File: config.mk
export PLATFORM = ihp-sg13g2
export DESIGN_NAME = mem_port_arbiter
export DESIGN_NICKNAME = d
export VERILOG_FILES = /design/src/rtl/tiny_risc_v_pkg.sv /design/src/rtl/mem_arb_pick.sv /design/src/rtl/mem_port_arbiter.sv
export SDC_FILE = /design/constraint.sdc
export NUM_CORES = 1
export LEC_CHECK = 0
export BUFFER_PORTS_ARGS = -buffer_cell sg13g2_buf_4
export CORE_ASPECT_RATIO = 1.75
export CORE_MARGIN = 22
export CORE_UTILIZATION = 44
export CTS_BUF_LIST = sg13g2_buf_4 sg13g2_buf_8
export DETAILED_ROUTE_END_ITERATION = 6
export GPL_ROUTABILITY_DRIVEN = 1
export PLACE_DENSITY_LB_ADDON = 0.12
export SYNTH_ARGS = -nofsm -noshare
export SYNTH_HDL_FRONTEND = slang
export SYNTH_SLANG_ARGS = --single-unit
File: constraint.sdc
create_clock -name clk -period 1.95 [get_ports clk]
set_clock_uncertainty 0.2 [all_clocks]
set_input_delay 0.0975 -clock clk [delete_from_list [all_inputs] [get_ports clk]]
set_output_delay 0.0975 -clock clk [all_outputs]
set_load 0.01 [all_outputs]
File: src/rtl/tiny_risc_v_pkg.sv
// Shared types and constants for the memory port arbiter: FSM states,
// requester ids and memory bus widths.
package tiny_risc_v_pkg;

  localparam int unsigned MEM_AW = 8;
  localparam int unsigned MEM_DW = 32;

  localparam logic REQ_IF = 1'b0;
  localparam logic REQ_LS = 1'b1;

  typedef enum logic [1:0] {
    IDLE    = 2'd0,
    RD_WAIT = 2'd1,
    WR      = 2'd2
  } arb_state_e;

endpackage

File: src/rtl/mem_arb_pick.sv
// Combinational winner select between fetch and load/store requesters.
// Define MEM_ARB_RR_EN for round-robin; default is fixed priority (ls over if).
module mem_arb_pick
  import tiny_risc_v_pkg::*;
(
  input  logic i_if_req,
  input  logic i_ls_req,
  input  logic i_last_owner,
  output logic o_any_c,
  output logic o_winner_c
);

  assign o_any_c = i_if_req | i_ls_req;

`ifdef MEM_ARB_RR_EN
  // On a tie the requester that did not win last time goes first
  always_comb begin
    o_winner_c = REQ_IF;
    if (i_if_req && i_ls_req) begin
      o_winner_c = (i_last_owner == REQ_IF) ? REQ_LS : REQ_IF;
    end else if (i_ls_req) begin
      o_winner_c = REQ_LS;
    end
  end
`else
  logic w_unused_last;
  assign w_unused_last = i_last_owner;

  always_comb begin
    o_winner_c = i_ls_req ? REQ_LS : REQ_IF;
  end
`endif

endmodule

File: src/rtl/mem_port_arbiter.sv
// Request/grant arbiter sharing one synchronous-read memory between fetch and
// load/store. Arbitration policy selected by MEM_ARB_RR_EN (see mem_arb_pick).
module mem_port_arbiter
  import tiny_risc_v_pkg::*;
#(
  parameter int unsigned RD_LAT = 2
)
(
  input  logic              clk,
  input  logic              rst,
  input  logic              if_req,
  input  logic [MEM_AW-1:0] if_addr,
  output logic              if_gnt,
  output logic              if_rvalid,
  input  logic              ls_req,
  input  logic              ls_we,
  input  logic [MEM_AW-1:0] ls_addr,
  input  logic [MEM_DW-1:0] ls_wdata,
  output logic              ls_gnt,
  output logic              ls_rvalid,
  output logic [MEM_DW-1:0] rdata,
  output logic [MEM_AW-1:0] mem_lo,
  output logic [MEM_DW-1:0] mem_in,
  output logic              mem_en,
  input  logic [MEM_DW-1:0] mem_out,
  output logic              busy
);

  localparam int unsigned CNT_W = 3;

  arb_state_e        r_state, w_state_nxt;
  logic [CNT_W-1:0]  r_cnt, w_cnt_nxt;
  logic              r_owner, w_owner_nxt;
  logic [MEM_AW-1:0] w_lo_nxt;
  logic [MEM_DW-1:0] w_in_nxt, w_rdata_nxt;
  logic              w_en_nxt, w_if_gnt_nxt, w_ls_gnt_nxt;
  logic              w_if_rv_nxt, w_ls_rv_nxt;
  logic              w_any, w_winner;

  mem_arb_pick u_pick (
    .i_if_req     (if_req),
    .i_ls_req     (ls_req),
    .i_last_owner (r_owner),
    .o_any_c      (w_any),
    .o_winner_c   (w_winner)
  );

  // Next-state and next-output logic
  always_comb begin
    w_state_nxt  = r_state;
    w_cnt_nxt    = r_cnt;
    w_owner_nxt  = r_owner;
    w_lo_nxt     = mem_lo;
    w_in_nxt     = mem_in;
    w_rdata_nxt  = rdata;
    w_en_nxt     = 1'b0;
    w_if_gnt_nxt = 1'b0;
    w_ls_gnt_nxt = 1'b0;
    w_if_rv_nxt  = 1'b0;
    w_ls_rv_nxt  = 1'b0;
    unique case (r_state)
      IDLE: begin
        if (w_any) begin
          w_owner_nxt = w_winner;
          if (w_winner == REQ_LS) begin
            w_ls_gnt_nxt = 1'b1;
            w_lo_nxt     = ls_addr;
            if (ls_we) begin
              w_in_nxt    = ls_wdata;
              w_en_nxt    = 1'b1;
              w_state_nxt = WR;
            end else begin
              w_cnt_nxt   = '0;
              w_state_nxt = RD_WAIT;
            end
          end else begin
            w_if_gnt_nxt = 1'b1;
            w_lo_nxt     = if_addr;
            w_cnt_nxt    = '0;
            w_state_nxt  = RD_WAIT;
          end
        end
      end
      RD_WAIT: begin
        w_cnt_nxt = r_cnt + CNT_W'(1);
        if (r_cnt == CNT_W'(RD_LAT - 1)) begin
          w_rdata_nxt = mem_out;
          w_if_rv_nxt = (r_owner == REQ_IF);
          w_ls_rv_nxt = (r_owner == REQ_LS);
          w_state_nxt = IDLE;
        end
      end
      WR: begin
        w_ls_rv_nxt = 1'b1;
        w_state_nxt = IDLE;
      end
      default: w_state_nxt = IDLE;
    endcase
  end

  always_ff @(posedge clk or posedge rst) begin
    if (rst) begin
      r_state   <= IDLE;
      r_cnt     <= '0;
      r_owner   <= REQ_IF;
      mem_lo    <= '0;
      mem_in    <= '0;
      mem_en    <= 1'b0;
      rdata     <= '0;
      if_gnt    <= 1'b0;
      ls_gnt    <= 1'b0;
      if_rvalid <= 1'b0;
      ls_rvalid <= 1'b0;
      busy      <= 1'b0;
    end else begin
      r_state   <= w_state_nxt;
      r_cnt     <= w_cnt_nxt;
      r_owner   <= w_owner_nxt;
      mem_lo    <= w_lo_nxt;
      mem_in    <= w_in_nxt;
      mem_en    <= w_en_nxt;
      rdata     <= w_rdata_nxt;
      if_gnt    <= w_if_gnt_nxt;
      ls_gnt    <= w_ls_gnt_nxt;
      if_rvalid <= w_if_rv_nxt;
      ls_rvalid <= w_ls_rv_nxt;
      busy      <= (w_state_nxt != IDLE);
    end
  end

endmodule

### Yosys cells after proc, flatten, opt, wreduce, memory -nomap -nowiden

Cells that the tools add are included.

| cells by class | value |
|---|---|
| add/sub/neg operators | 1 |
| eq/ne operators | 5 |
| mux-type cells | 25 |
| bitwise gates (word level) | 2 |
| reduce and logical (&&, ||, !) cells | 7 |

Operators by type and width:

| cell | count |
|---|---|
| 1-bit 2-to-1 mux | 14 |
| 3-bit 2-to-1 mux | 3 |
| 2-bit 2-to-1 mux | 4 |
| 8-bit 2-to-1 mux | 1 |
| 3-bit one-hot mux with 2 select lines | 1 |
| 2-bit one-hot mux with 2 select lines | 1 |
| 2-bit AND reduction | 2 |
| 4-bit AND reduction | 1 |
| 2-bit nonzero test | 2 |
| 3-bit by 1-bit adder with 3-bit output (second input constant) | 1 |
| 3-bit by 1-bit == test with 1-bit output (second input constant) | 1 |
| 3-bit != test (second input constant) | 1 |
| 3-bit AND reduction | 1 |
| 2-bit by 1-bit == test with 1-bit output (second input constant) | 1 |
| 2-bit == test (second input constant) | 1 |
| 2-bit logical NOT | 1 |
| 2-bit by 1-bit != test with 1-bit output (second input constant) | 1 |
| 1-bit one-hot mux with 2 select lines | 1 |
| 1-bit inverter | 1 |
| 1-bit bitwise OR | 1 |

| storage, ports and cells | value |
|---|---|
| register bits | 84 |
| output and inout bits | 78 |
| word-level logic and storage cells | 52 |

### Depth between registers and ports, before layout

Gate-level depths: netlist of the first run.

| depth | value |
|---|---|
| word-level depth | 5 |
| depth in mapped cells | 6 |
| depth with buffers taken out | 3 |

### Hierarchy

Synthesis of the first run repeated with hierarchy kept, for this count alone.

| unflattened totals | value |
|---|---|
| cells, all modules | 208 |
| area, all modules | 6,085.5 um^2 |

By module, submodules not included:

| module | instances | cells each | area an instance (um^2) | sequential area each (um^2) |
|---|---|---|---|---|
| mem_port_arbiter | 1 | 206 | 6,069.2 | 4,066.1 |
| mem_arb_pick | 1 | 2 | 16.3 | 0.0 |

### Least setup slack after synthesis of the first run

Ideal clock, no wire load.

| timing path | value |
|---|---|
| path type | reg-to-reg |
| start | register, netlist name mem_en |
| end | register rdata[0] |
| setup time | 122 ps |
| arrival | 882 ps |
| data required time | 1,628 ps |
| slack | 746 ps |
| cell stages (with the launch flop) | 6 |
| buffers on the path | 3 |
| period minus slack after synthesis | 1,204 ps |
| cell sequence | dfrbpq_1 buf_2 nor4_1 buf_2 buf_8 mux2_1 |

RTL lines:

| item | RTL line | RTL |
|---|---|---|
| to (signal assigned) | mem_port_arbiter.sv:122 | `rdata <= w_rdata_nxt;` |
| to (decl) | mem_port_arbiter.sv:21 | `output logic [MEM_DW-1:0] rdata,` |

### Worst setup path after layout of the first run

| timing path | value |
|---|---|
| start | register r_state[0] |
| end | register mem_lo[3] |

| on the way | value |
|---|---|
| cells in the longest elaborated chain, start to end | 2 |

RTL lines:

| item | RTL line | RTL |
|---|---|---|
| from (decl) | mem_port_arbiter.sv:31 | `arb_state_e r_state, w_state_nxt;` |
| from (signal assigned) | mem_port_arbiter.sv:116 | `r_state <= w_state_nxt;` |
| 2-bit logical NOT | mem_port_arbiter.sv:61 | `unique case (r_state)` |
| 2-bit AND reduction (no source line) | - |  |
| to (signal assigned) | mem_port_arbiter.sv:119 | `mem_lo <= w_lo_nxt;` |
| to (decl) | mem_port_arbiter.sv:22 | `output logic [MEM_AW-1:0] mem_lo,` |

No other way between the ends.
A chain may end at the register's enable or synchronous reset.

==> results_dict.tcl, run 1 <==
set metrics [dict create \
    wl_per_cell_um 29.7 \
    endpoint_kind "flop" \
    critical_path_required_ns 1.86 \
    yosysTopAreaCell "dfrbpq_1" \
    cap_violations 0 \
    synth-simple-area-share_pct 8.93 \
    finalCritPeriodShare_pct 85.9 \
    grt_pass1_vias 3008 \
    holdCritPathClass "in2reg" \
    drt_first_pass_iters 4 \
    n_fill_cell 512 \
    antenna_cells 0 \
    dieWidth_um 133 \
    timing.fmax_mhz 597 \
    start_util_pct 44.4 \
    netlist_top_cells_area "dfrbpq_1 (67%), mux2_1 (19%), nand3_1 (3.0%)" \
    dieArea_um2 26600 \
    taps 0 \
    path_buf_inv 3 \
    violations "max-fanout violations" \
    yosysSeqAreaShare_pct 66.5 \
    drtAntennaViolNets 0 \
    fin_util_pct 75.3 \
    ctsHoldBuffers 83 \
    viasPerCell 5.19 \
    max_slew.worst_pin.slew_ns 0.426 \
    hold_violations 0 \
    dp_hpwl_mm 12.0 \
    drive_gt1_share_pct 35.9 \
    metal2Wirelength_mm 9.19 \
    relSlewSlack_pct 83.0 \
    track_usage_pct 8.34 \
    startpoint_type "flop" \
    leakage_nw 336 \
    path_cells "nor2_2 > buf_1 > buf_1 > nand4_1 > nand3_1 > dlygate4sd3_1" \
    clk_pin_slew_ns 0.03 \
    grt.overflow.total 0 \
    grt_pass1_wl_mm 23.2 \
    ys_ff_latch 83 \
    placed_cell_area_um2 8530 \
    postSynthCellCount 236 \
    grt_max_degree 17 \
    synth_xor_area_share_pct 0 \
    cts_tree "done" \
    num_vias 2743 \
    fin_nets 603 \
    fin_crit_ns 1.68 \
    grt_antenna_before_repair 0 \
    ir_drop_v 0.00564 \
    syn_area_per_cell_um2 25.9 \
    critPathMaxFanout 8 \
    cp_common_cell "buf_1" \
    crit_family "buffers and inverters" \
    clockBufferDepth 2 \
    powerDensity_nw_per_um2 699 \
    dieHeight_um 200 \
    syn_nets 321 \
    final_area_um2 10400 \
    setup_violations 0 \
    fp.coreArea_um2 13800 \
    setup_tns_ns 0 \
    status "finished, violations left" \
    drc_errors 0 \
    cpPeakStageDelay_ns 0.37 \
    rsz0062_at_grt "no" \
    clk_latency_ns 0.23 \
    critPathKind "reg2reg" \
    cts-htree-levels 4 \
    cts_setup_buffers 0 \
    cts_buffers 17 \
    cp_slowest_cell "dlygate4sd3_1" \
    muxShareOfSynthArea_pct 19.0 \
    report.final.slew_viol_count 0 \
    synth_top_area_share_pct 66.5 \
    syn_area_um2 6110 \
    dr.first_iter.drc_count 149 \
    cts_root_buf "buf_8" \
    synth_comb_area_leader "multiplexers" \
    finalWeightedCongestion 0.549 \
    portBuffers 162 \
    cts_resized 0 \
    arrival_ns 1.59 \
    ys_warn_count 1 \
    io_pins 163 \
    synth_cell_types 24 \
    metal4WireLength_um 437 \
    totalWireLength_mm 15.7 \
    synth_compound_area_share_pct 1.87 \
    cts_sinks 83 \
    syn_to_final_growth_pct 69.4 \
    wl_metal3_mm 6.10 \
    rows 41 \
    drv_fanout 1 \
]
## kinds of logic (layout without fill, tap and decap cells)
family	count (synthesis)	in the layout
AO/OA/AOI/OAI	12	12
AND/OR/NAND/NOR	58	58
multiplexers	64	64
buffers and inverters	19	312
flip-flops	83	83
## worst reg2reg max path, stage delays in order, from the launching register on
cell	delay (ns)
dfrbpq_1	0.25
nor2_2	0.15
buf_1	0.17
buf_1	0.18
nand4_1	0.17
nand3_1	0.07
dlygate4sd3_1	0.37
## state kept, by name (all words and copies together), names as in the netlist
| register | count |
|---|---|
| busy | 1 |
| if_gnt | 1 |
| if_rvalid | 1 |
| ls_gnt | 1 |
| ls_rvalid | 1 |
| mem_en | 1 |
| mem_in | 32 |
| mem_lo | 8 |
| r_cnt | 3 |
| r_owner | 1 |
| r_state | 1 |
| rdata | 32 |
## placed cells by master, fill, tap and decap left out, types with 2 or more instances in the layout
cell / synthesis / layout
dlygate4sd3_1: 0 / 83
dfrbpq_1: 83 / 83
buf_4: 3 / 164
inv_1: 3 / 16
nand4_1: 11 / 11
nand2_1: 3 / 3
o21ai_1: 9 / 9
buf_1: 5 / 24
buf_2: 3 / 7
nor3_1: 4 / 4
nand3_1: 20 / 20
nor2_1: 4 / 4
or2_1: 2 / 2
buf_8: 4 / 17
nand2b_1: 4 / 4
nor2b_1: 6 / 6
mux2_1: 64 / 64
## per-stage QoR
stage | worst slack, ns | total power, mW | std cells | hold WS, ns
after floorplan | 0.00664 | 4.74 | 236 | 0.0184
after global placement | 0.440 | 5.91 | 416 | 0.0552
after detailed placement | 0.384 | 5.97 | 416 | 0.0621
after CTS | 0.297 | 7.28 | 529 | 0.00521
after global routing | 0.211 | 7.57 | 529 | 0.0262
final | 0.275 | 7.23 | 529 | 0.00123
## area by class of cell
class | count | area (um^2) | share of cell area [%]
sequential | 83 | 4070 | 39.3
clock buffer | 17 | 401 | 3.87
timing repair buffer | 278 | 3970 | 38.4
multi-input combinational | 134 | 1820 | 17.6
inverter | 4 | 23.6 | 0.228
clock inverter | 13 | 70.8 | 0.683
## worst paths after layout
check / depth (start not counted) / endpoint / slack (ns) / from
worst max-delay path: 6 / mem_lo[3]$_DFFE_PP0P_ / 0.27 / r_state[0]$_DFF_PP0_
worst min-delay path: 3 / mem_en$_DFF_PP0_ / 0.001 / ls_we
worst max register to register: 6 / mem_lo[3]$_DFFE_PP0P_ / 0.27 / r_state[0]$_DFF_PP0_
worst min register to register: 1 / if_rvalid$_DFF_PP0_ / 0.07 / r_owner$_DFFE_PP0P_
max in group asynchronous: 4 / r_cnt[0]$_DFFE_PP0P_ / 1.03 / rst
min in group asynchronous: 2 / rdata[13]$_DFFE_PP0P_ / 0.02 / rst
## Yosys cell counts (all sizes together)
cell type and count:
a22oi 1, a21oi 1, buf 15, nor3 4
a21o 1, mux2 64, nand2 3, nand2b 4
or2 2, nor2b 6, nand3 20, nand4 11
or4 1, and3 1, nor4 1, inv 4
o21ai 9, dfrbpq 83, nor2 5
## metal layers
metal	part of all wire, %	vias to the layer above	global-route usage (%)
Metal1	-	1491	-
Metal2	58	1206	23.3
Metal3	39	46	11.3
Metal4	2.8	0	0.247
Metal5	0	-	0
## where the power goes
group	switching, mW	internal [mW]	total (mW)
Combinational	0.826	1.55	2.37
Sequential	0.320	3.44	3.76
Clock	0.443	0.654	1.10
Note: power is estimated with default switching activity, not from simulation.
==> inputs of run 2 (changes only) <==
--- a/config.mk
+++ b/config.mk
@@ -12,7 +12,7 @@
 export CTS_BUF_LIST = sg13g2_buf_4 sg13g2_buf_8
 export DETAILED_ROUTE_END_ITERATION = 6
 export GPL_ROUTABILITY_DRIVEN = 1
-export PLACE_DENSITY_LB_ADDON = 0.12
+export PLACE_DENSITY_LB_ADDON = 0.15
 export SYNTH_ARGS = -nofsm -noshare
 export SYNTH_HDL_FRONTEND = slang
 export SYNTH_SLANG_ARGS = --single-unit
==> results_dict.tcl, run 2 (synthesis results as in run 1) <==
set metrics [dict create \
    wl_per_cell_um 29.5 \
    wl_metal3_mm 5.89 \
    net-switching-power_mw 1.59 \
    intPower_mw 5.64 \
    portBuffers 162 \
    io_pins 163 \
    syn_to_final_growth_pct 69.5 \
    drtAntennaViolNets 0 \
    violations "max-fanout violations" \
    critical_path_required_ns 1.86 \
    drt_first_pass_iters 4 \
    multi_input_area_um2 1820 \
    seq_area_um2 4070 \
    viasPerCell 5.29 \
    pwr-share-seq_pct 52.2 \
    final_common_cell "buf_4" \
    cts_tree "done" \
    taps 0 \
    report.final.slew_viol_count 0 \
    grt.overflow.total 0 \
    hold-worst-slack_ns 0.0605 \
    hold_violations 0 \
    grt_max_degree 17 \
    fp.coreArea_um2 13800 \
    cpPeakStageDelay_ns 0.41 \
    top_regs "mem_in (32), rdata (32), mem_lo (8)" \
    powerDensity_nw_per_um2 697 \
    ir_drop_v 0.0140 \
    clk_pin_slew_ns 0.03 \
    relSlewSlack_pct 86.1 \
    mostFrequentLayoutCells "buf_4 (162), dlygate4sd3_1 (85), dfrbpq_1 (83)" \
    arrival_ns 1.61 \
    setup_violations 0 \
    pwr-share-comb_pct 32.7 \
    drv_fanout 1 \
    startpoint_type "flop" \
    n_fill_cell 504 \
    clockPowerShare_pct 15.1 \
    path_cells "buf_1 > or2_1 > buf_1 > o21ai_1 > nand3_1 > dlygate4sd3_1" \
    fin_crit_ns 1.70 \
    antenna_cells 0 \
    clockBufferDepth 2 \
    cp_common_cell "buf_1" \
    dr.first_iter.drc_count 94 \
    setup_tns_ns 0 \
    status "finished, violations left" \
    dieWidth_um 133 \
    critPathMaxFanout 8 \
    finalCritPeriodShare_pct 87.1 \
    clk_latency_ns 0.23 \
    cts_sinks 83 \
    rows 41 \
    cap_violations 0 \
    grt_antenna_before_repair 0 \
    max_slew.worst_pin.slew_ns 0.349 \
    endpoint_kind "flop" \
    critPathKind "reg2reg" \
    metal4WireLength_um 565 \
    cts_root_buf "buf_8" \
    grt_pass1_vias 3071 \
    cts_buffers 17 \
    totalWireLength_mm 15.6 \
    fin_nets 604 \
    grt_pass1_wl_mm 23.1 \
    cp_slowest_cell "dlygate4sd3_1" \
    leakage_nw 337 \
    cts-htree-levels 4 \
    swShare_pct 22.0 \
    metal2Wirelength_mm 9.19 \
    num_vias 2803 \
    drive_gt1_share_pct 34.9 \
    dp_hpwl_mm 11.6 \
    drc_errors 0 \
    dieArea_um2 26600 \
    finalWeightedCongestion 0.553 \
    holdCritPathClass "reg2reg" \
    track_usage_pct 8.33 \
    start_util_pct 44.4 \
    dieHeight_um 200 \
    rsz0062_at_grt "no" \
    timing.fmax_mhz 589 \
]
run 2: cell types whose count changed in the layout (fill, tap and decap cells not counted), sizes merged:
| cell | before | now |
|---|---|---|
| dlygate4sd3 | 83 | 85 |
| buf | 212 | 211 |
run 2: routing by layer:
metal	up-vias	track usage (%)	part of all wire, %
Metal1	1488	-	-
Metal2	1262	22.8	59
Metal3	53	11.5	38
Metal4	0	0.548	3.6
Metal5	-	0	0
run 2: repair_timing:
item	CTS	global route
endpoints found under the hold margin	81	0
hold buffers	85	0
setup buffers	0	0
resized for setup	0	0
run 2: critical path, delay by kind of cell (launching register included):
kind / cells / cell delay [ns]
DFF: 1 / 0.22
AOI/OAI and AO/OA: 1 / 0.15
buffers and inverters: 3 / 0.73
and+or+nand+nor: 2 / 0.28
run 2: stage by stage:
stage / instance area [um^2] / power [mW] / worst slack [ns] / util (%) / std cells
after detailed placement: 8500 / 5.95 / 0.473 / 61.8 / 415
after global placement: 8500 / 5.90 / 0.504 / 61.8 / 415
final: 10400 / 7.22 / 0.251 / 75.3 / 530
after CTS: 10400 / 7.25 / 0.331 / 75.3 / 530
after floorplan: 6110 / 4.74 / 0.00664 / - / 236
after global routing: 10400 / 7.57 / 0.154 / 75.3 / 530
run 2: worst paths after layout:
check / end / slack, ns / from / depth (start not counted)
max in group asynchronous: mem_in[6]$_DFFE_PP0P_ / 0.63 / rst / 5
setup / recovery: mem_lo[4]$_DFFE_PP0P_ / 0.25 / mem_en$_DFF_PP0_ / 6
hold / removal: if_rvalid$_DFF_PP0_ / 0.06 / r_owner$_DFFE_PP0P_ / 1
setup reg to reg: mem_lo[4]$_DFFE_PP0P_ / 0.25 / mem_en$_DFF_PP0_ / 6
hold reg to reg: if_rvalid$_DFF_PP0_ / 0.06 / r_owner$_DFFE_PP0P_ / 1
min in group asynchronous: rdata[0]$_DFFE_PP0P_ / 0.39 / rst / 3
run 2: cell type report:
cell class	instances	area share [%]
Clock buffer	17	3.87
Clock inverter	13	0.683
Inverter	4	0.228
Multi-Input combinational cell	134	17.6
Sequential cell	83	39.2
Timing Repair Buffer	279	38.4
run 2: power groups by stage:
stage          clock network [mW]  logic, mW  registers, mW
3_5_place_dp                    0       2.15           3.80
3_3_place_gp                    0       2.12           3.78
4_1_cts                      1.11       2.37           3.78
6_report                     1.09       2.36           3.77
2_1_floorplan                   0      0.886           3.85
5_1_grt                      1.17       2.54           3.85
==> inputs of run 3 (changes only) <==
--- a/config.mk
+++ b/config.mk
@@ -8,7 +8,7 @@
 export BUFFER_PORTS_ARGS = -buffer_cell sg13g2_buf_4
 export CORE_ASPECT_RATIO = 1.75
 export CORE_MARGIN = 22
-export CORE_UTILIZATION = 44
+export CORE_UTILIZATION = 40
 export CTS_BUF_LIST = sg13g2_buf_4 sg13g2_buf_8
 export DETAILED_ROUTE_END_ITERATION = 6
 export GPL_ROUTABILITY_DRIVEN = 1
==> results_dict.tcl, run 3 (synthesis results as in run 1) <==
set metrics [dict create \
    status "finished, violations left" \
    violations "max-fanout violations" \
    clk_pin_slew_ns 0.03 \
    pwr-share-seq_pct 52.1 \
    cts_buffers 17 \
    report.final.slew_viol_count 0 \
    drc_errors 0 \
    cts_resized 0 \
    layout_setup_ws_ns 0.388 \
    fin_nets 605 \
    dieArea_um2 28500 \
    wl_per_cell_um 28.8 \
    relSlewSlack_pct 85.7 \
    cap_violations 0 \
    viasPerCell 5.25 \
    fin_util_pct 68.4 \
    cts-htree-levels 4 \
    dieHeight_um 208 \
    num_vias 2788 \
    powerDensity_nw_per_um2 697 \
    totalWireLength_mm 15.3 \
    dr.first_iter.drc_count 113 \
    drt_first_pass_iters 4 \
    timing.fmax_mhz 640 \
    start_util_pct 40.4 \
    instances_no_fill 531 \
    top_regs "mem_in (32), rdata (32), mem_lo (8)" \
    intPower_mw 5.65 \
    critPathMaxFanout 6 \
    final_common_cell "buf_4" \
    clockPowerShare_pct 15.1 \
    finalCritPeriodShare_pct 80.1 \
    drive_gt1_share_pct 36.2 \
    cts_tree "done" \
    dp_hpwl_mm 11.8 \
    holdCritPathClass "in2reg" \
    net-switching-power_mw 1.57 \
    swShare_pct 21.8 \
    arrival_ns 1.47 \
    finalWeightedCongestion 0.549 \
    ir_drop_v 0.00800 \
    dieWidth_um 137 \
    grt.overflow.total 0 \
    grt_antenna_before_repair 0 \
    antenna_cells 0 \
    grt_max_degree 17 \
    endpoint_kind "flop" \
    grt_pass1_wl_mm 22.4 \
    cts_root_buf "buf_8" \
    min_path_cells 4 \
    track_usage_pct 7.45 \
    clk_latency_ns 0.23 \
    startpoint_type "input pin" \
    critPathKind "in2reg" \
    rsz0062_at_grt "no" \
    seq_area_um2 4070 \
    post-place-cells 419 \
    n_fill_cell 646 \
    fp.coreArea_um2 15100 \
    mostFrequentLayoutCells "buf_4 (163), dfrbpq_1 (83), dlygate4sd3_1 (82)" \
    reg2reg_depth 5 \
    setup_violations 0 \
    cts_sinks 83 \
    clockBufferDepth 2 \
    setup_tns_ns 0 \
    hold_violations 0 \
    max_slew.worst_pin.slew_ns 0.358 \
    syn_to_final_growth_pct 69.5 \
    drv_fanout 1 \
    fin_crit_ns 1.56 \
    taps 0 \
    cts_setup_buffers 0 \
    grt_pass1_vias 2992 \
    portBuffers 162 \
    leakage_nw 416 \
    rows 43 \
    pwr-share-comb_pct 32.8 \
    io_pins 163 \
    multi_input_area_um2 1820 \
    drtAntennaViolNets 0 \
    critical_path_required_ns 1.86 \
    post-place-ws_ns 0.414 \
]
-- run 3: worst max-delay path, stage by stage --
cell	delay, ns
dlygate4sd3_1	0.37
buf_4	0.09
nor2_1	0.19
buf_1	0.20
o21ai_1	0.09
nand3_1	0.06
dlygate4sd3_1	0.38
-- run 3: timing repair --
action                                  CTS  global route
endpoints found under the setup margin    0             0
hold buffers                             82             0
hold endpoints to repair                 75             0
-- run 3: worst paths after layout --
| check | from | to | slack (ns) |
|---|---|---|---|
| worst max-delay path | if_req | mem_lo[4]$_DFFE_PP0P_ | 0.39 |
| worst min-delay path | ls_req | ls_gnt$_DFF_PP0_ | 0.02 |
| worst max register to register | r_state[0]$_DFF_PP0_ | mem_in[31]$_DFFE_PP0P_ | 0.42 |
| worst min register to register | r_owner$_DFFE_PP0P_ | if_rvalid$_DFF_PP0_ | 0.07 |
| max in group asynchronous | rst | mem_in[17]$_DFFE_PP0P_ | 0.67 |
| min in group asynchronous | rst | rdata[7]$_DFFE_PP0P_ | 0.38 |
-- run 3: power by group through the flow --
stage / registers (mW) / clock network (mW) / logic, mW
2_1_floorplan: 3.85 / 0 / 0.886
3_3_place_gp: 3.77 / 0 / 2.15
3_5_place_dp: 3.78 / 0 / 2.19
4_1_cts: 3.77 / 1.11 / 2.39
5_1_grt: 3.84 / 1.17 / 2.54
6_report: 3.76 / 1.09 / 2.37
-- run 3: per-layer routing --
metal   part of all wire (%)  wire length, um  track usage (%)  up-vias
Metal5                     0                0                0        -
Metal4                   2.1              327            0.369        0
Metal3                    38             5810             9.96       48
Metal2                    60             9140             21.1     1249
Metal1                     -                -                -     1491
-- run 3: through the flow --
step | area, um^2 | total power [mW] | hold WS (ns)
6_report | 10400 | 7.22 | 0.0194
4_1_cts | 10400 | 7.27 | 0.00730
2_1_floorplan | 6110 | 4.74 | 0.0184
3_5_place_dp | 8550 | 5.97 | 0.0656
5_1_grt | 10400 | 7.55 | 0.0224
3_3_place_gp | 8540 | 5.93 | 0.0622
-- run 3: cell type report --
| type | instances | share of cell area (%) |
|---|---|---|
| inverters | 4 | 0.228 |
| flip-flops and latches | 83 | 39.2 |
| multi-input cells | 134 | 17.6 |
| clock buffers | 17 | 3.87 |
| repair buffers | 280 | 38.4 |
| clock inverters | 13 | 0.683 |
